File: src/rtl/muldiv_seq.sv
// muldiv_seq: iterative unsigned multiply / divide unit.
//   op 00 MUL   : low WIDTH bits of a*b
//   op 01 MULHU : high WIDTH bits of a*b
//   op 10 DIVU  : floor(a/b)      (needs MULDIV_SEQ_DIV_EN)
//   op 11 REMU  : a mod b         (needs MULDIV_SEQ_DIV_EN)
// Optional feature macro: MULDIV_SEQ_DIV_EN enables the divide path. When it
// is undefined, divide ops complete in one edge with result 0.
// Handshake: start is sampled only in IDLE; busy is high during RUN; done is
// a one-cycle pulse in DONE, and result holds until the next DONE.
// One WIDTH+1-bit adder/subtractor is shared by every operation. The pair
// {r_acc, r_q} is the running product (multiply) or remainder/quotient (divide).
module muldiv_seq #(
  parameter int WIDTH = 32
) (
  input  logic             clk,
  input  logic             rst_n,
  input  logic             start,
  input  logic [1:0]       op,
  input  logic [WIDTH-1:0] a,
  input  logic [WIDTH-1:0] b,
  output logic             busy,
  output logic             done,
  output logic [WIDTH-1:0] result,
  output logic [1:0]       dbg_state
);

  localparam int CW = $clog2(WIDTH) + 1;
  localparam logic [CW-1:0] LAST_STEP = CW'(WIDTH - 1);

  typedef enum logic [1:0] {
    S_IDLE = 2'd0,
    S_RUN  = 2'd1,
    S_DONE = 2'd2
  } state_t;

  state_t           r_state;
  state_t           w_next_state;
  logic             r_hi;        // result taken from r_acc (MULHU/REMU) else r_q
  logic [WIDTH-1:0] r_acc;
  logic [WIDTH-1:0] r_q;
  logic [WIDTH-1:0] r_b;         // multiplicand or divisor
  logic [CW-1:0]    r_cnt;
  logic [WIDTH-1:0] r_result;
`ifdef MULDIV_SEQ_DIV_EN
  logic             r_div;
`endif

  logic             w_bypass;
  logic [WIDTH-1:0] w_bypass_result;
  logic             w_last;
  logic             w_sub;
  logic [WIDTH:0]   w_add_a;
  logic [WIDTH:0]   w_add_b;
  logic [WIDTH:0]   w_sum;
  logic [WIDTH-1:0] w_step_acc;
  logic [WIDTH-1:0] w_step_q;
  logic [WIDTH-1:0] w_run_result;

  // Divide ops that need no iteration: divide-by-zero, or no divider present.
  always_comb begin
`ifdef MULDIV_SEQ_DIV_EN
    w_bypass        = op[1] && (b == '0);
    w_bypass_result = op[0] ? a : '1;
`else
    w_bypass        = op[1];
    w_bypass_result = '0;
`endif
  end

  assign w_last       = (r_cnt == LAST_STEP);
  assign w_run_result = r_hi ? w_step_acc : w_step_q;

  // Shared adder/subtractor plus the per-step shift for the active operation.
  always_comb begin
    w_sub   = 1'b0;
    w_add_a = {1'b0, r_acc};
    w_add_b = r_q[0] ? {1'b0, r_b} : '0;
`ifdef MULDIV_SEQ_DIV_EN
    if (r_div) begin
      w_sub   = 1'b1;
      w_add_a = {r_acc, r_q[WIDTH-1]};
      w_add_b = {1'b0, r_b};
    end
`endif
    w_sum = w_add_a + (w_add_b ^ {(WIDTH+1){w_sub}}) + {{WIDTH{1'b0}}, w_sub};
    // Multiply: add-if-lsb, then shift {carry, acc, q} right one place.
    w_step_acc = w_sum[WIDTH:1];
    w_step_q   = {w_sum[0], r_q[WIDTH-1:1]};
    // Divide: since the partial remainder < divisor, w_sum[WIDTH] is the borrow.
    if (w_sub) begin
      w_step_acc = w_sum[WIDTH] ? w_add_a[WIDTH-1:0] : w_sum[WIDTH-1:0];
      w_step_q   = {r_q[WIDTH-2:0], ~w_sum[WIDTH]};
    end
  end

  // State register.
  always_ff @(posedge clk or negedge rst_n) begin
    if (!rst_n) r_state <= S_IDLE;
    else        r_state <= w_next_state;
  end

  // Next-state logic.
  always_comb begin
    w_next_state = r_state;
    case (r_state)
      S_IDLE: if (start) w_next_state = w_bypass ? S_DONE : S_RUN;
      S_RUN:  if (w_last) w_next_state = S_DONE;
      S_DONE: w_next_state = S_IDLE;
      default: w_next_state = S_IDLE;
    endcase
  end

  // State-decoded outputs.
  always_comb begin
    busy      = (r_state == S_RUN);
    done      = (r_state == S_DONE);
    dbg_state = r_state;
    result    = r_result;
  end

  // Operand latch, iteration datapath and result register.
  always_ff @(posedge clk or negedge rst_n) begin
    if (!rst_n) begin
      r_hi     <= 1'b0;
      r_acc    <= '0;
      r_q      <= '0;
      r_b      <= '0;
      r_cnt    <= '0;
      r_result <= '0;
`ifdef MULDIV_SEQ_DIV_EN
      r_div    <= 1'b0;
`endif
    end else begin
      case (r_state)
        S_IDLE: begin
          if (start) begin
            r_hi  <= op[0];
            r_cnt <= '0;
            r_acc <= '0;
            r_q   <= op[1] ? a : b;
            r_b   <= op[1] ? b : a;
`ifdef MULDIV_SEQ_DIV_EN
            r_div <= op[1];
`endif
            if (w_bypass) r_result <= w_bypass_result;
          end
        end
        S_RUN: begin
          r_acc <= w_step_acc;
          r_q   <= w_step_q;
          r_cnt <= r_cnt + CW'(1);
          if (w_last) r_result <= w_run_result;
        end
        default: ;
      endcase
    end
  end

endmodule

File: config.mk
export PLATFORM = ihp-sg13g2
export DESIGN_NAME = muldiv_seq
export DESIGN_NICKNAME = d
export VERILOG_FILES = /design/src/rtl/muldiv_seq.sv
export SDC_FILE = /design/constraint.sdc
export NUM_CORES = 1
export LEC_CHECK = 0
export ABC_AREA = 0
export BUFFER_PORTS_ARGS = -buffer_cell sg13g2_buf_2
export CAP_MARGIN = 10
export CORE_MARGIN = 24
export CORE_UTILIZATION = 40
export CTS_CLUSTER_DIAMETER = 120
export DETAILED_ROUTE_END_ITERATION = 10
export PLACE_DENSITY = 0.59
export SKIP_CTS_REPAIR_TIMING = 1
export SLEW_MARGIN = 20
export SYNTH_ARGS = -nofsm -noshare
export SYNTH_HDL_FRONTEND = slang
export SYNTH_SLANG_ARGS = --single-unit
File: constraint.sdc
create_clock -name clk -period 2.58 [get_ports clk]
set_clock_uncertainty 0.05 [all_clocks]
set_input_delay 0.516 -clock clk [delete_from_list [all_inputs] [get_ports clk]]
set_output_delay 0.516 -clock clk [all_outputs]
set_load 0.05 [all_outputs]
Word level (Yosys, flattened, before mapping)
Index checks and enable logic that the tools add are counted.
- eq/ne operators: 6
- muxes and demuxes: 18
- add/subtract/negate cells: 2
- reductions and logical operators: 6
- operators with widths (operator ; count):
    $mux W32 ; 9
    $pmux W32 S2 ; 3
    $add A32 B32 Y33 ; 1
    $pmux W6 S2 ; 1
    $add A6 B1 Y6 const B ; 1
    $eq A6 B5 Y1 const B ; 1
    $mux W2 ; 3
    $mux W6 ; 1
    $reduce_and A2 Y1 ; 3
    $ne A2 B2 Y1 const B ; 2
    $pmux W2 S2 ; 1
    $reduce_and A4 Y1 ; 1
    $eq A2 B1 Y1 const B ; 1
    $eq A2 B2 Y1 const B ; 1
    $logic_not A2 Y1 ; 1
    $ne A2 B1 Y1 const B ; 1
    $reduce_bool A2 Y1 ; 1
- bits in registers: 137
- input bits: 69
- word-level logic and storage cells: 39

Longest topological paths before layout
- word-level depth: 5
- depth in mapped cells: 14
- gate-level depth less buffers: 11

Worst setup path after synthesis
Ideal clock, no wire load.
- path type: reg-to-reg
- from: reg r_acc[0]
- to: reg r_result[28] (netlist: result[28])
- setup time: 0.133 ns
- path buffers: 1
- required time: 2.397 ns
- setup slack: 0.626 ns
- arrival time: 1.771 ns
- cell stages (with the launch flop): 13
- cell sequence: dfrbpq_1 > a21oi_2 > o21ai_1 > a22oi_1 > buf_4 > or3_1 > a221oi_1 > o21ai_1 > and2_2 > mux2_1 > nor4_2 > or4_1 > nand4_1
- cells in the longest elaborated chain, start to end: 4
- RTL lines (element ; RTL line ; source):
    start, declared ; 39 ; logic [WIDTH-1:0] r_acc;
    start signal, assigned ; 149 ; r_acc <= w_step_acc;
    $add A32 B32 Y33 ; 85 ; w_sum = w_add_a + (w_add_b ^ {(WIDTH+1){w_sub}}) + {{WIDTH{1'b0}}, w_sub};
    $mux W32 ; 71 ; assign w_run_result = r_hi ? w_step_acc : w_step_q;
    $mux W32 ; 152 ; if (w_last) r_result <= w_run_result;
    $pmux W32 S2 ; 134 ; case (r_state)
    end signal, assigned ; 145 ; if (w_bypass) r_result <= w_bypass_result;
    end signal, assigned ; 152 ;
    end, declared ; 43 ; logic [WIDTH-1:0] r_result;
No other way between the ends. The select of a mux whose other input is x is not followed.
A chain may end at the register's enable or synchronous reset.

Final worst setup path
- from: reg r_q[0]
- to: reg r_result[29] (netlist: result[29])
- cells in the longest elaborated chain, start to end: 5
- RTL lines (element ; RTL line ; source):
    start, declared ; 40 ; logic [WIDTH-1:0] r_q;
    start signal, assigned ; 140 ; r_q <= op[1] ? a : b;
    start signal, assigned ; 150 ; r_q <= w_step_q;
    $mux W32 ; 77 ; w_add_b = r_q[0] ? {1'b0, r_b} : '0;
    $add A32 B32 Y33 ; 85 ;
    $mux W32 ; 71 ;
    $mux W32 ; 152 ;
    $pmux W32 S2 ; 134 ;
No other way between the ends. The select of a mux whose other input is x is not followed.

==> flow_summary_export.csv <==
group,metric,value,unit
synthesis,syn_avg_cell_area,13.9,um2
final_layout,fin_nets,1524,
floorplanning,die_y,258,um
sta,hold_viol_final,0,
power,p_seq_frac,0.408,
placement,gp_congestion,0.509,
sta,timing.final.crit_share,0.917,
clocking,numClockSinks,137,
synthesis,syn_inst,1276,
clocking,cts_tree,"built",
global_route,antenna_found_initial,0,
floorplanning,n_tap_cell,0,
sta,worst_slew_pin_slew,0.500,ns
min_path,hold_class,"reg2reg",
synthesis,yosysSeqAreaShare,0.380,
global_route,grt_start_max_net_pins,17,
placement,hpwl,33800,um
routing,routedWlPerCell,29.1,um
synthesis,syn_area,17700,um2
clocking,cts-htree-levels,5,
sta,finalSetupViolCount,0,
floorplanning,die_w,258,um
clocking,clk_latency,0.37,ns
setup_path,critPathRequiredTime,2.77,ns
floorplanning,start_util,0.412,
job,maxCapViolCount,0,
synthesis,synth_warnings,1,
routing,dr.pass1.iters,5,
clocking,clock_path_buffers,3,
routing,routed_wl,42600,um
power,p_per_area,546,nW/um2
routing,dr.first_iter.drc_count,512,
final_layout,n_antenna_cell,0,
routing,drc,0,
status,violations,"max-fanout violations",
synthesis,synth.area.top_cells,"dfrbpq_1 (38%), o21ai_1 (8.8%), nand2_1 (6.0%)",
status,status,"finished with violations",
setup_path,r2r_slack,0.21,ns
power,p_sw,0.00379,W
synthesis,synth_ff_type,"dfrbpq_1",
floorplanning,rows,54,
clocking,cts_buffers,49,
placement,place.port_buffers,104,
global_route,grt_pass1_wl,64900,um
sta,relSlewSlack,0.801,
setup_path,cp.arrival,2.56,ns
setup_path,endpoint_kind,"register",
synthesis,post-synth-top-count-cell,"o21ai_1",
sta,drv_fanout,1,
power,pwr-share-comb,0.349,
sta,rsz0062_at_grt,"no",
floorplanning,core_area,42900,um2
setup_path,worstSetupPathType,"reg2reg",
synthesis,synth_nets,1345,
sta,fin_crit,2.37,ns
power,switching_share,0.345,
power,p_clk_frac,0.243,
final_layout,final_layout_size_suffix_gt1_frac,0.122,
power,irDropWorstVdd,6.76,mV
setup_path,startpoint_type,"register",
synthesis,yosys.area.top_type,"dfrbpq_1",
power,total_power,0.0110,W
sta,max_freq,423,MHz
routing,vias,9523,
sta,finalSetupTns,0,ns
power,p_int,0.00719,W
synthesis,synth_cell_type_count,37,
clocking,clkTransAtPathRegs,0.03,ns
power,leakage,1530,nW
final_layout,area_delta_synth_final,13.6,%
global_route,grt_overflow_total,0,
clocking,clockRootBuffer,"buf_8",
sta,drv_slew,0,
routing,ant_nets,0,
global_route,gr-usage-all-layers,0.0837,
synthesis,yosysTopAreaCellShare,0.380,
synthesis,ys_ff_latch,137,
routing,viasPerCell,6.51,
floorplanning,dieArea,66700,um2
setup_path,cp_max_fo,8,
floorplanning,io_pins,105,
global_route,first_global_vias,9606,
final_layout,num-fill-cells,2622,
synthesis,synth_common_cells,"o21ai_1 (171), nand2_1 (146), dfrbpq_1 (137), a21oi_1 (112), buf_1 (95)",
cells in the final DEF (no fill, tap or decap), types with 38 or more instances in the layout:
cell type and count:
nor2b_1 58, nand2_1 146, xnor2_1 38, buf_2 114, a22oi_1 81, o21ai_1 171, nor2_1 88, nand3_1 39
dfrbpq_1 137, mux2_1 45, buf_1 141, a21oi_1 112, inv_1 62
per-stage QoR:
step | hold slack [ns] | area, um2 | utilization | cells | setup slack, ns
3_5_place_dp | 0.234 | 18500 | 0.431 | 1400 | 0.187
2_1_floorplan | 0.221 | 17700 | - | 1276 | 0.626
4_1_cts | 0.241 | 20100 | 0.468 | 1458 | 0.156
6_report | 0.239 | 20100 | 0.468 | 1462 | 0.215
5_1_grt | 0.251 | 20100 | 0.468 | 1462 | 0.0256
3_3_place_gp | 0.227 | 18500 | 0.431 | 1400 | 0.269
path summary, 6_finish.rpt:
path | end | cells past startpoint | start
setup / recovery | result[29] | 12 | r_q[0]
hold / removal | result[6] | 2 | result[6]
setup reg to reg | result[29] | 12 | r_q[0]
hold reg to reg | result[6] | 2 | result[6]
max in group asynchronous | r_q[26] | 4 | rst_n
min in group asynchronous | r_q[6] | 1 | rst_n
critical path, cell delays in order (launching register included):
cell	delay, ns
dfrbpq_1	0.23
buf_1	0.17
buf_1	0.15
and4_2	0.18
nor3_1	0.05
or3_1	0.17
a221oi_1	0.22
nand2b_1	0.17
a21oi_1	0.20
o21ai_1	0.23
xnor2_1	0.20
a21o_1	0.15
o21ai_1	0.05
metal layers:
| layer | routed length, um | GRT usage |
|---|---|---|
| Metal2 | 21600 | 0.195 |
| Metal3 | 19900 | 0.144 |
| Metal4 | 1050 | 0.000524 |
| Metal5 | 20 | 0 |
power groups by stage:
stage | Clock [W] | Sequential [W] | Combinational [W]
after global routing | 0.00279 | 0.00457 | 0.00427
after CTS | 0.00268 | 0.00449 | 0.00380
after detailed placement | 0 | 0.00450 | 0.00379
after global placement | 0 | 0.00449 | 0.00374
after floorplan | 0 | 0.00412 | 0.00321
final | 0.00266 | 0.00449 | 0.00383
cells by family after synthesis:
family | after synthesis | share of synthesized area
DFF | 137 | 0.380
buffers and inverters | 182 | 0.0849
muxes | 45 | 0.0462
xor gates and xnor gates | 62 | 0.0509
AOI/OAI and AO/OA | 398 | 0.221
and+or+nand+nor | 452 | 0.218
registers in the layout, indices dropped and copies added, names as in the netlist:
signal     cells
r_q           32
r_acc         32
r_hi           1
r_b           32
r_cnt          6
result        32
dbg_state      2
layout make-up:
cell class              count  area (um2)  area share
repair buffers            255        2060       0.102
flip-flops and latches    137        6710       0.334
clock buffers              49        1500      0.0748
multi-input cells         957        9470       0.471
clock inverters             9        49.0     0.00244
inverters                  55         303      0.0151
Note: power is estimated with default switching activity, not from simulation.
